[config.mk]
export PLATFORM = ihp-sg13g2
export DESIGN_NAME = core_debug_controller
export DESIGN_NICKNAME = d
export VERILOG_FILES = /design/src/rtl/core_debug_controller.sv
export SDC_FILE = /design/constraint.sdc
export NUM_CORES = 1
export LEC_CHECK = 0
export BUFFER_PORTS_ARGS = -buffer_cell sg13g2_buf_2
export CAP_MARGIN = 30
export CORE_AREA = 22 22 85 88
export CTS_BUF_LIST = sg13g2_buf_16
export DETAILED_ROUTE_END_ITERATION = 12
export DIE_AREA = 0 0 107 110
export GPL_ROUTABILITY_DRIVEN = 1
export GPL_TIMING_DRIVEN = 0
export PLACE_DENSITY = 0.63
export SETUP_SLACK_MARGIN = 0.5
export SYNTH_ARGS = -nofsm -noshare
export SYNTH_HDL_FRONTEND = slang
export SYNTH_SLANG_ARGS = --single-unit
[constraint.sdc]
create_clock -name clock -period 1.4 [get_ports clock]
set_input_delay 0.14 -clock clock [delete_from_list [all_inputs] [get_ports clock]]
set_output_delay 0.14 -clock clock [all_outputs]
set_load 0.005 [all_outputs]
[src/rtl/core_debug_controller.sv]
// Run-control sequencer: gates the core clock via core_en for run/halt/step and detects completion.
// Optional breakpoint comparator built when CORE_DBG_BREAKPOINT_EN is defined (adds port bp_hit).
//
// state    | meaning
// HALTED   | core frozen, waiting for a command
// RUNNING  | core_en held high until HALT, breakpoint or done
// STEPPING | core_en high for step_left more cycles, commands blocked
// FINISHED | program complete, core frozen until reset
module core_debug_controller #(
    parameter int STEP_W = 8,
    parameter int PC_W   = 5
) (
    input  logic              clock,
    input  logic              reset,
    input  logic              cmd_valid,
    output logic              cmd_ready,
    input  logic [1:0]        cmd_op,
    input  logic [STEP_W-1:0] cmd_arg,
    input  logic [PC_W-1:0]   pc_in,
    input  logic              done_in,
    output logic              core_en,
    output logic              halted,
    output logic [1:0]        state_out,
    output logic [STEP_W-1:0] step_left,
`ifdef CORE_DBG_BREAKPOINT_EN
    output logic              bp_hit,
`endif
    output logic              resp_valid
);

    typedef enum logic [1:0] {
        HALTED   = 2'b00,
        RUNNING  = 2'b01,
        STEPPING = 2'b10,
        FINISHED = 2'b11
    } state_t;

    localparam logic [1:0] OP_RUN    = 2'b00;
    localparam logic [1:0] OP_HALT   = 2'b01;
    localparam logic [1:0] OP_STEP   = 2'b10;
    localparam logic [1:0] OP_SET_BP = 2'b11;

    state_t            state, state_nxt;
    logic [STEP_W-1:0] step_nxt;
    logic              resp_nxt;
    logic              accept;
    logic              bp_match;
    logic              bp_hit_nxt;

    assign core_en   = (state == RUNNING) || (state == STEPPING);
    assign halted    = (state == HALTED) || (state == FINISHED);
    assign cmd_ready = (state != STEPPING);
    assign state_out = state;
    assign accept    = cmd_valid && cmd_ready;

`ifdef CORE_DBG_BREAKPOINT_EN
    logic [PC_W-1:0] bp_pc;
    logic            bp_armed;

    assign bp_match = bp_armed && (pc_in == bp_pc) && core_en;

    always_ff @(posedge clock) begin
        if (reset) begin
            bp_pc    <= '0;
            bp_armed <= 1'b0;
            bp_hit   <= 1'b0;
        end else begin
            bp_hit <= bp_hit_nxt;
            // FINISHED swallows every command, SET_BP included
            if (accept && cmd_op == OP_SET_BP && state != FINISHED) begin
                bp_pc    <= cmd_arg[PC_W-1:0];
                bp_armed <= ~cmd_arg[STEP_W-1];
            end
        end
    end
`else
    logic unused_pc;
    assign unused_pc = ^pc_in;
    assign bp_match  = 1'b0;
`endif

    always_comb begin
        state_nxt  = state;
        step_nxt   = step_left;
        resp_nxt   = 1'b0;
        bp_hit_nxt = 1'b0;
        unique case (state)
            HALTED: begin
                if (accept) begin
                    unique case (cmd_op)
                        OP_RUN: begin
                            state_nxt = RUNNING;
                            resp_nxt  = 1'b1;
                        end
                        OP_STEP: begin
                            if (cmd_arg != '0) begin
                                state_nxt = STEPPING;
                                step_nxt  = cmd_arg;
                            end else begin
                                resp_nxt = 1'b1;
                            end
                        end
                        default: resp_nxt = 1'b1;
                    endcase
                end
            end
            RUNNING: begin
                resp_nxt = accept;
                if (done_in) begin
                    state_nxt = FINISHED;
                    step_nxt  = '0;
                    resp_nxt  = 1'b1;
                end else if (bp_match) begin
                    state_nxt  = HALTED;
                    resp_nxt   = 1'b1;
                    bp_hit_nxt = 1'b1;
                end else if (accept && cmd_op == OP_HALT) begin
                    state_nxt = HALTED;
                end
            end
            STEPPING: begin
                // every exit from a step sequence acknowledges the original STEP
                if (done_in) begin
                    state_nxt = FINISHED;
                    step_nxt  = '0;
                    resp_nxt  = 1'b1;
                end else if (bp_match) begin
                    state_nxt  = HALTED;
                    step_nxt   = '0;
                    resp_nxt   = 1'b1;
                    bp_hit_nxt = 1'b1;
                end else if (step_left == STEP_W'(1)) begin
                    state_nxt = HALTED;
                    step_nxt  = '0;
                    resp_nxt  = 1'b1;
                end else begin
                    step_nxt = step_left - 1'b1;
                end
            end
            FINISHED: begin
                resp_nxt = accept;
            end
            default: state_nxt = HALTED;
        endcase
    end

    always_ff @(posedge clock) begin
        if (reset) begin
            state      <= HALTED;
            step_left  <= '0;
            resp_valid <= 1'b0;
        end else begin
            state      <= state_nxt;
            step_left  <= step_nxt;
            resp_valid <= resp_nxt;
        end
    end

endmodule

Word-level counts from Yosys, hierarchy flattened
Cells that the tools add are included.
W data, S select, Z words.
{"block": "classes", "eq_ne": 15, "n_reduce_logical": 10, "n_addsub": 1, "n_mux": 22}
{"operator": "$mux W8", "n": 6}
{"operator": "$pmux W8 S3", "n": 1}
{"operator": "$mux W2", "n": 6}
{"operator": "$eq A8 B1 Y1 const B", "n": 1}
{"operator": "$reduce_bool A8 Y1", "n": 1}
{"operator": "$sub A8 B1 Y8 const B", "n": 1}
{"operator": "$eq A2 B2 Y1 const B", "n": 3}
{"operator": "$mux W1", "n": 6}
{"operator": "$ne A2 B2 Y1 const B", "n": 3}
{"operator": "$ne A3 B2 Y1 const B", "n": 2}
{"operator": "$pmux W2 S3", "n": 1}
{"operator": "$reduce_and A6 Y1", "n": 1}
{"operator": "$reduce_and A5 Y1", "n": 1}
{"operator": "$eq A2 B1 Y1 const B", "n": 2}
{"operator": "$logic_not A2 Y1", "n": 2}
{"operator": "$ne A2 B1 Y1 const B", "n": 2}
{"operator": "$pmux W1 S4", "n": 1}
{"operator": "$pmux W2 S2", "n": 1}
{"operator": "$ne A3 B1 Y1 const B", "n": 1}
{"operator": "$ne A3 B3 Y1 const B", "n": 1}
{"operator": "$reduce_bool A3 Y1", "n": 1}
{"operator": "$logic_and A1 B1 Y1", "n": 2}
{"operator": "$logic_or A1 B1 Y1", "n": 2}
{"block": "word_totals", "reg_bits": 11, "elab_cells": 51, "inputBits": 19, "out_inout_bits": 14}

Logic depth before layout (Yosys ltp)
Gate-level depths: netlist of the first run.
{"block": "logic_depth", "word_depth": 6, "mapped_depth": 6, "depth_no_buf": 5}

Worst setup path after synthesis of the first run
Ideal clock, no wire load.
{"block": "synth_timing", "kind": "flip-flop to flip-flop", "from": "register step_left[3]", "to": "register step_left[7]", "t_required_ps": 1273, "slack_ps": 392, "n_path_buf": 0, "arrival_ps": 880, "setup_ps": 127, "path_stages_with_launch": 6, "period_less_slack_ps": 1008, "cell_sequence": "dfrbpq_1 -> or4_1 -> nor4_2 -> xor2_1 -> a221oi_1 -> nor3_2"}
{"block": "synth_via", "elab_chain_cells": 4, "word_cells_on_any_way": 5, "classes_between": "add/sub: 1; eq/ne: 1; mux: 3"}
{"item": "start, declared", "line_no": "24", "text": "output logic [STEP_W-1:0] step_left,"}
{"item": "start signal, assigned", "line_no": "154", "text": "step_left <= step_nxt;"}
{"item": "$sub A8 B1 Y8 / $eq A8 B1 Y1 (equally long branches)", "line_no": "137, 132"}
{"item": "$mux W8 *", "line_no": "132", "text": "end else if (step_left == STEP_W'(1)) begin"}
{"item": "$mux W8 *", "line_no": "123", "text": "if (done_in) begin"}
{"item": "$pmux W8 S3 *", "line_no": "87", "text": "unique case (state)"}
Every way passes the cells marked *; elsewhere a longest branch is shown, timed or not.
A chain may end at the register's enable or synchronous reset.

Worst setup path after layout of the first run
{"block": "layout_timing", "from": "register step_left[1]", "to": "register step_left[6]"}
The elaborated chain is that of the path after synthesis.

==> results of run 1 <==
-- cell usage in the layout, fill, tap and decap left out, types with 3 or more instances in the layout --
cell type and instances:
dfrbpq_2 9, nor4_2 4, or2_1 3, a21oi_2 5, buf_8 10, buf_16 4
a221oi_1 7, o21ai_1 9, nor3_1 6, nor3_2 6, nand2b_1 4, nor2b_2 3
xor2_1 4, nor2_1 3, buf_1 26, inv_1 4, nor2b_1 3, buf_2 31
a22oi_1 4, tiehi 11
-- Yosys cell counts, drive strengths merged (3+ instances only) --
library cell,number
nor3,12
nand2b,5
dfrbpq,11
a21oi,7
nor4,4
xor2,4
a22oi,4
inv,5
or2,3
o21ai,9
nor2,5
nor2b,6
nand2,3
a221oi,7
buf,5
-- repair_timing --
item / 4_1_cts / 5_1_grt
pin swaps: 16 / 14
setup buffers: 21 / 9
resized for setup: 33 / 10
endpoints found under the setup margin: 13 / 13
-- sequential cells by signal (all words and copies together) (netlist names) --
register,cells
step_left,8
state_out,2
resp_valid,1
-- per-stage QoR --
step                worst slack [ns]  cell area, µm²
global route                  0.2701            2508
global placement              0.2647            1867
finish                        0.3315            2508
floorplan                     0.3924            1622
CTS                           0.3416            2368
detailed placement           0.04873            1911
-- cell families (layout without fill, tap and decap cells) --
family	count (synthesis)	in the layout	synth area share
other cells	1	11	0.004774
simple gates	45	45	0.3222
xor+xnor	5	5	0.04774
compound gates	29	29	0.2147
flops	11	11	0.3545
buf+inv	10	77	0.05609
-- layout make-up --
class,count,area (µm²)
sequential,11,555.2
fill,211,1533
timing repair buffer,63,678.6
inverter,5,34.47
tie,11,79.83
clock inverter,1,5.443
clock buffer,3,136.1
buffer,5,72.58
multi-input combinational,79,945.3
-- per-layer routing --
layer   up-vias  GRT usage  share of wire
Metal3       66    0.07389           0.38
Metal5        -          0              0
Metal2      481     0.1491           0.55
Metal4        0          0          0.066
Metal1      523          -              -
-- final timing paths --
check,startpoint,to,slack [ns],cells past startpoint
worst max register to register,step_left[1],step_left[6],0.33,6
worst max-delay path,step_left[1],step_left[6],0.33,6
worst min-delay path,reset,step_left[3],0.15,2
worst min register to register,step_left[7],step_left[7],0.34,2
-- report_power, final --
group	internal, mW	total (mW)	switching (mW)
sequential	0.521	0.570	0.0492
combinational	0.436	0.777	0.342
clock	0.314	0.418	0.104
total	1.27	1.77	0.495
==> flow_metrics.env, run 1 <==
export IMPL_clk_latency_ns=0.12
export IMPL_cts_tree="built"
export IMPL_clk_pin_slew_ns=0.02
export IMPL_drv_fanout=0
export IMPL_overflow=0
export IMPL_yosys_area_top_type_share=0.3545
export IMPL_start_util=0.3763
export IMPL_crit_path_max_fanout=4
export IMPL_holdWs_ns=0.1511
export IMPL_num_rows=17
export IMPL_die_area_mm2=0.01177
export IMPL_layout_nets=198
export IMPL_slowest_delay_ns=0.24
export IMPL_critPathTopFamily="simple AND/OR/NAND/NOR gates"
export IMPL_synth_flop_cell="dfrbpq_1"
export IMPL_fin_cells=178
export IMPL_finalCriticalPeriod_ns=1.069
export IMPL_avgSynthCellArea_um2=15.05
export IMPL_yosysWarnings=1
export IMPL_totalPowerFinal_mw=1.766
export IMPL_grt_pass1_wl_mm=6.768
export IMPL_critPathKind="flop to flop"
export IMPL_root_buffer="buf_16"
export IMPL_path_cells="or4_1, nor4_2, buf_1, a22oi_1, or2_1, a21oi_2"
export IMPL_vias_per_cell=6.011
export IMPL_numCtsBuffers=3
export IMPL_ys_ff_latch=11
export IMPL_wl_mm=4.500
export IMPL_synthesis_area_mm2=0.001520
export IMPL_grt_usage=0.05364
export IMPL_synth_top_cell_by_area="dfrbpq_1"
export IMPL_htree_levels=1
export IMPL_worst_pin_slew_ns=0.2373
export IMPL_hold_class="input port to flop"
export IMPL_required_ns=1.39
export IMPL_numClockSinks=11
export IMPL_worst_ep_arrival_time_ns=1.06
export IMPL_rsz0062_at_grt="true"
export IMPL_avgRoutedWirePerCell_um=25.28
export IMPL_gp_congestion=0.5062
export IMPL_die_height_um=110
export IMPL_drt_pass1_iterations=4
export IMPL_dp_hpwl_mm=3.053
export IMPL_ir_drop_uv=6292
export IMPL_ys_seq_area_frac=0.3545
export IMPL_diodes=0
export IMPL_tapCellCount=0
export IMPL_vias=1070
export IMPL_crit_slowest_cell="or4_1"
export IMPL_clockBufferDepth=2
export IMPL_synth_distinct_cells=29
export IMPL_route_detailed_drc=0
export IMPL_fmax_mhz=935.9
export IMPL_fin_tns_setup_ns=0
export IMPL_drt_iter0_markers=93
export IMPL_slew_violations=0
export IMPL_path_buf_inv=1
export IMPL_grt_max_degree=9
export IMPL_crit_path_start_kind="flop"
export IMPL_fin_crit_sh=0.7632
export IMPL_syn2layout_area_growth_pct=64.92
export IMPL_ys_top_cells_by_area="dfrbpq_1 (35%), a221oi_1 (6.7%), nor3_2 (5.4%), o21ai_1 (5.4%), nor4_2 (4.3%)"
export IMPL_cp_end_kind="flop"
export IMPL_dpl_cell_count=144
export IMPL_dr_wl_metal4_um=297
export IMPL_synthCells=101
export IMPL_ctsHoldBuffers=0
export IMPL_leakagePower_nw=117.8
export IMPL_maxSlewHeadroom=0.9053
export IMPL_finalSetupViolations=0
export IMPL_boundaryPins=33
export IMPL_maxCapViolCount=0
export IMPL_io_buffer_count=27
export IMPL_grt_pass1_vias=1031
export IMPL_drive_gt1_frac=0.4382
export IMPL_hold_violations=0
export IMPL_dr_wl_metal3_mm=1.719
export IMPL_finalClockSkew_ns=0.0003366
export IMPL_die_x_um=107
export IMPL_status="complete, no violations"
export IMPL_utilization=0.6206
export IMPL_antenna_found_initial=0
export IMPL_wl_metal2_mm=2.483
export IMPL_p_per_area_mw_per_mm2=704.1
export IMPL_drtAntennaViolNets=0
export IMPL_core_area_mm2=0.004041
No activity file was read; power rests on OpenSTA's default activity.
==> run 2: changes to the inputs <==
- clock period: 1.4 -> 1.1 ns (I/O delays scaled with it)
==> flow_metrics.env, run 2 (synthesis results as in run 1) <==
export IMPL_hold_depth=2
export IMPL_numClockSinks=11
export IMPL_drv_fanout=0
export IMPL_critPathKind="flop to flop"
export IMPL_overflow=0
export IMPL_clk_pin_slew_ns=0.02
export IMPL_p_sw_frac=0.2773
export IMPL_diodes=0
export IMPL_finalCriticalPeriod_ns=1.080
export IMPL_cp_end_kind="flop"
export IMPL_num_rows=17
export IMPL_antenna_found_initial=0
export IMPL_grtUsagemetal4=0.001634
export IMPL_r2r_start="state_out[0]"
export IMPL_metal2_usage=0.1405
export IMPL_gp_congestion=0.4636
export IMPL_totalPowerFinal_mw=2.234
export IMPL_fmax_mhz=926.3
export IMPL_crit_path_max_fanout=8
export IMPL_grt_use_metal3=0.06879
export IMPL_wl_mm=4.384
export IMPL_ctsHoldBuffers=0
export IMPL_largest_reg_flops=8
export IMPL_ir_drop_uv=6886
export IMPL_slowest_delay_ns=0.19
export IMPL_worst_pin_slew_ns=0.2471
export IMPL_min_from="reset"
export IMPL_layout_commonest_cell="buf_2"
export IMPL_maxSlewHeadroom=0.9014
export IMPL_maxCapViolCount=0
export IMPL_ff2ff_path_depth=8
export IMPL_grt_max_degree=9
export IMPL_final_cell_mix="buf_2 (35), buf_1 (16), tiehi (11)"
export IMPL_final_area_mm2=0.002546
export IMPL_vias_per_cell=5.867
export IMPL_p_per_area_mw_per_mm2=877.4
export IMPL_top_register="step_left"
export IMPL_io_buffer_count=27
export IMPL_cts_tree="built"
export IMPL_grt_pass1_vias=992
export IMPL_hold_class="input port to flop"
export IMPL_grt_pass1_wl_mm=6.530
export IMPL_drive_gt1_frac=0.4855
export IMPL_leakagePower_nw=121.6
export IMPL_route_detailed_drc=0
export IMPL_die_height_um=110
export IMPL_power_share_sequential=0.326
export IMPL_numCtsBuffers=3
export IMPL_clk_latency_ns=0.12
export IMPL_root_buffer="buf_16"
export IMPL_start_util=0.3763
export IMPL_boundaryPins=33
export IMPL_htree_levels=1
export IMPL_tapCellCount=0
export IMPL_die_area_mm2=0.01177
export IMPL_finalSetupViolations=0
export IMPL_core_area_mm2=0.004041
export IMPL_placed_cell_area_mm2=0.001927
export IMPL_layout_nets=193
export IMPL_finalClockSkew_ns=0.0008014
export IMPL_crit_path_start_kind="flop"
export IMPL_vias=1015
export IMPL_hold_violations=0
export IMPL_status="complete, no violations"
export IMPL_syn2layout_area_growth_pct=67.42
export IMPL_holdWs_ns=0.1204
export IMPL_power_frac_clock=0.240
export IMPL_internal_power_mw=1.614
export IMPL_rsz0062_at_grt="true"
export IMPL_crit_slowest_cell="dfrbpq_2"
export IMPL_crit_start="state_out[0]"
export IMPL_fin_crit_sh=0.9815
export IMPL_worst_ep_arrival_time_ns=1.07
export IMPL_worst_path_most_repeated_cell="buf_8"
export IMPL_p_switching_mw=0.6194
export IMPL_fin_tns_setup_ns=0
export IMPL_drt_iter0_markers=67
export IMPL_die_x_um=107
export IMPL_busiest_layer="Metal2"
export IMPL_required_ns=1.09
export IMPL_slew_violations=0
export IMPL_drtAntennaViolNets=0
export IMPL_path_cells="buf_8, nand2b_2, o21ai_1, a21oi_2, buf_8, buf_16, a221oi_1, nor3_2"
export IMPL_dp_hpwl_mm=3.002
export IMPL_avgRoutedWirePerCell_um=25.34
export IMPL_clockBufferDepth=2
export IMPL_grt_usage=0.05068
export IMPL_power_share_combinational=0.435
export IMPL_drt_pass1_iterations=4
[run 2: cell count changes in the layout (fill, tap and decap cells not counted), sizes merged]
cell and delta:
buf -5
[run 2: what timing repair did]
item | 4_1_cts | 5_1_grt
pin swaps | 12 | 8
setup endpoints to repair | 17 | 17
endpoints found under the hold margin | 0 | 0
gates resized for setup | 32 | 15
gates cloned | 0 | 0
setup buffers | 20 | 5
[run 2: worst max-delay path, delay by kind of cell, from the launching register on]
kind | cells | cell delay [ns]
simple gates | 2 | 0.21
flops | 1 | 0.19
compound gates | 3 | 0.28
buf+inv | 3 | 0.27
[run 2: final timing paths]
check	to	slack (ns)
setup / recovery	step_left[7]	0.02
hold / removal	step_left[3]	0.12
setup reg to reg	step_left[7]	0.02
hold reg to reg	step_left[7]	0.34
[run 2: final cells by class]
class | count | area (µm²)
Fill cell | 189 | 1495
Clock buffer | 3 | 136.1
Timing Repair Buffer | 58 | 694.9
Clock inverter | 1 | 5.443
Inverter | 5 | 30.84
Tie cell | 11 | 79.83
Sequential cell | 11 | 555.2
Buffer | 5 | 87.09
Multi-Input combinational cell | 79 | 956.2
[run 2: through the flow]
| stage | instances | setup slack [ns] | utilization |
|---|---|---|---|
| global route | 173 | -0.03856 | 0.6300 |
| global placement | 138 | -0.01449 | 0.4661 |
| CTS | 168 | 0.07962 | 0.5891 |
| finish | 173 | 0.02038 | 0.6300 |
| floorplan | 111 | 0.09243 | - |
| detailed placement | 144 | -0.2625 | 0.4769 |
[run 2: routing by layer]
layer,wire length [µm],up-vias
Metal4,200,0
Metal2,2558,460
Metal1,-,513
Metal3,1625,42
Metal5,0,-
[run 2: power by group through the flow]
stage	Sequential, mW	Combinational [mW]	Clock (mW)
final	0.727	0.971	0.536
after floorplan	0.718	0.415	0
after global routing	0.735	1.04	0.563
after CTS	0.725	0.830	0.544
after global placement	0.730	0.586	0
after detailed placement	0.724	0.624	0
==> run 3: changes to the inputs <==
- CELL_PAD_IN_SITES_DETAIL_PLACEMENT: default -> 1
- CELL_PAD_IN_SITES_GLOBAL_PLACEMENT: default -> 2
- CORE_AREA: 22 22 85 88 -> default
- CORE_MARGIN: default -> 22
- CORE_UTILIZATION: default -> 31
- DIE_AREA: 0 0 107 110 -> default
- PLACE_DENSITY: 0.63 -> 0.79
- RECOVER_POWER: default -> 25
- SETUP_SLACK_MARGIN: 0.5 -> 0.02
==> flow_metrics.env, run 3 (synthesis results as in run 1) <==
export IMPL_status="finished, violations left"
export IMPL_violations="setup timing"
export IMPL_grt_max_degree=9
export IMPL_maxSlewHeadroom=0.9095
export IMPL_dp_hpwl_mm=3.177
export IMPL_io_buffer_count=27
export IMPL_rsz0062_at_grt="true"
export IMPL_worst_slack_ns=-0.08099
export IMPL_grt_pass1_vias=1030
export IMPL_wl_mm=5.002
export IMPL_crit_start="step_left[2]"
export IMPL_route_detailed_drc=0
export IMPL_drv_fanout=0
export IMPL_numClockSinks=11
export IMPL_drtAntennaViolNets=0
export IMPL_top_register="step_left"
export IMPL_drt_pass1_iterations=4
export IMPL_dpl_cell_count=144
export IMPL_ir_drop_uv=8741
export IMPL_slew_violations=0
export IMPL_overflow=0
export IMPL_power_share_combinational=0.417
export IMPL_layout_nets=196
export IMPL_grt_pass1_wl_mm=6.890
export IMPL_totalPowerFinal_mw=2.155
export IMPL_internal_power_mw=1.525
export IMPL_numCtsBuffers=3
export IMPL_ff2ff_path_depth=7
export IMPL_placed_cell_area_mm2=0.001882
export IMPL_die_x_um=114.0
export IMPL_worst_pin_slew_ns=0.2270
export IMPL_critPathTopFamily="simple AND/OR/NAND/NOR gates"
export IMPL_maxCapViolCount=0
export IMPL_hold_class="input port to flop"
export IMPL_finalCriticalPeriod_ns=1.181
export IMPL_fill_cells=355
export IMPL_cp_depth=7
export IMPL_diodes=0
export IMPL_num_rows=18
export IMPL_clk_pin_slew_ns=0.02
export IMPL_path_cells="buf_1, nor4_1, nand3_1, a22oi_1, buf_2, nand2b_1, a21oi_2"
export IMPL_htree_levels=1
export IMPL_hold_depth=2
export IMPL_p_sw_frac=0.2925
export IMPL_gp_congestion=0.5132
export IMPL_boundaryPins=33
export IMPL_die_height_um=114.0
export IMPL_fin_crit_sh=1.074
export IMPL_avgRoutedWirePerCell_um=28.42
export IMPL_critPathKind="flop to flop"
export IMPL_root_buffer="buf_16"
export IMPL_ctsHoldBuffers=0
export IMPL_syn2layout_area_growth_pct=56.56
export IMPL_grt_usage=0.04988
export IMPL_cp_end_kind="flop"
export IMPL_path_buf_inv=2
export IMPL_p_per_area_mw_per_mm2=905.4
export IMPL_clk_latency_ns=0.12
export IMPL_power_share_sequential=0.333
export IMPL_hold_violations=0
export IMPL_r2r_start="step_left[2]"
export IMPL_drt_iter0_markers=66
export IMPL_p_switching_mw=0.6303
export IMPL_crit_path_start_kind="flop"
export IMPL_final_cell_mix="buf_1 (30), buf_2 (29), tiehi (11)"
export IMPL_largest_reg_flops=8
export IMPL_worst_ep_arrival_time_ns=1.17
export IMPL_r2r_slack_ns=-0.08
export IMPL_antenna_found_initial=0
export IMPL_vias=1076
export IMPL_power_frac_clock=0.250
export IMPL_holdWs_ns=0.1204
export IMPL_finalClockSkew_ns=0.001497
export IMPL_die_area_mm2=0.01300
export IMPL_fin_cells=176
export IMPL_leakagePower_nw=143.1
export IMPL_slowest_delay_ns=0.19
export IMPL_final_area_mm2=0.002380
export IMPL_crit_path_max_fanout=3
export IMPL_dp_slack_ns=-0.2846
export IMPL_tapCellCount=0
export IMPL_finalSetupViolations=2
export IMPL_clockBufferDepth=2
export IMPL_layout_commonest_cell="buf_1"
export IMPL_drive_gt1_frac=0.3580
export IMPL_min_from="reset"
export IMPL_fmax_mhz=846.7
export IMPL_vias_per_cell=6.114
export IMPL_required_ns=1.09
export IMPL_start_util=0.3211
export IMPL_core_area_mm2=0.004736
export IMPL_crit_slowest_cell="nand3_1"
export IMPL_cts_tree="built"
## run 3: power groups by stage
stage | logic [mW] | registers [mW] | clock network [mW]
after detailed placement | 0.612 | 0.717 | 0
after global placement | 0.581 | 0.722 | 0
after global routing | 0.973 | 0.725 | 0.568
final | 0.899 | 0.718 | 0.538
after floorplan | 0.394 | 0.710 | 0
after CTS | 0.722 | 0.716 | 0.549
## run 3: routing by layer
metal   vias up  track usage  wire [µm]
Metal4        0            0        265
Metal2      509       0.1338       2635
Metal1      519            -          -
Metal5        -            0          0
Metal3       48      0.07382       2100
## run 3: path summary, 6_finish.rpt
| check | end |
|---|---|
| worst max-delay path | state_out[1] |
| worst min-delay path | step_left[3] |
| worst max register to register | state_out[1] |
| worst min register to register | step_left[7] |
## run 3: repair_timing
action / CTS / global route
endpoints found under the setup margin: 12 / 11
resized for setup: 21 / 11
setup buffers: 9 / 19
pin swaps: 8 / 13
## run 3: area by class of cell
cell class,count,area [µm²],share of cell area
Clock buffer,3,136.1,0.05716
Multi-Input combinational cell,79,914.5,0.3841
Sequential cell,11,549.8,0.2309
Buffer,5,72.58,0.03049
Clock inverter,1,5.443,0.002287
Tie cell,11,79.83,0.03354
Timing Repair Buffer,61,595.1,0.2500
Inverter,5,27.22,0.01143
## run 3: through the flow
step	setup TNS [ns]	util
2_1_floorplan	0	-
3_3_place_gp	-0.2237	0.3881
3_5_place_dp	-1.996	0.3973
4_1_cts	0	0.4586
5_1_grt	-0.4299	0.5027
6_report	-0.1439	0.5027
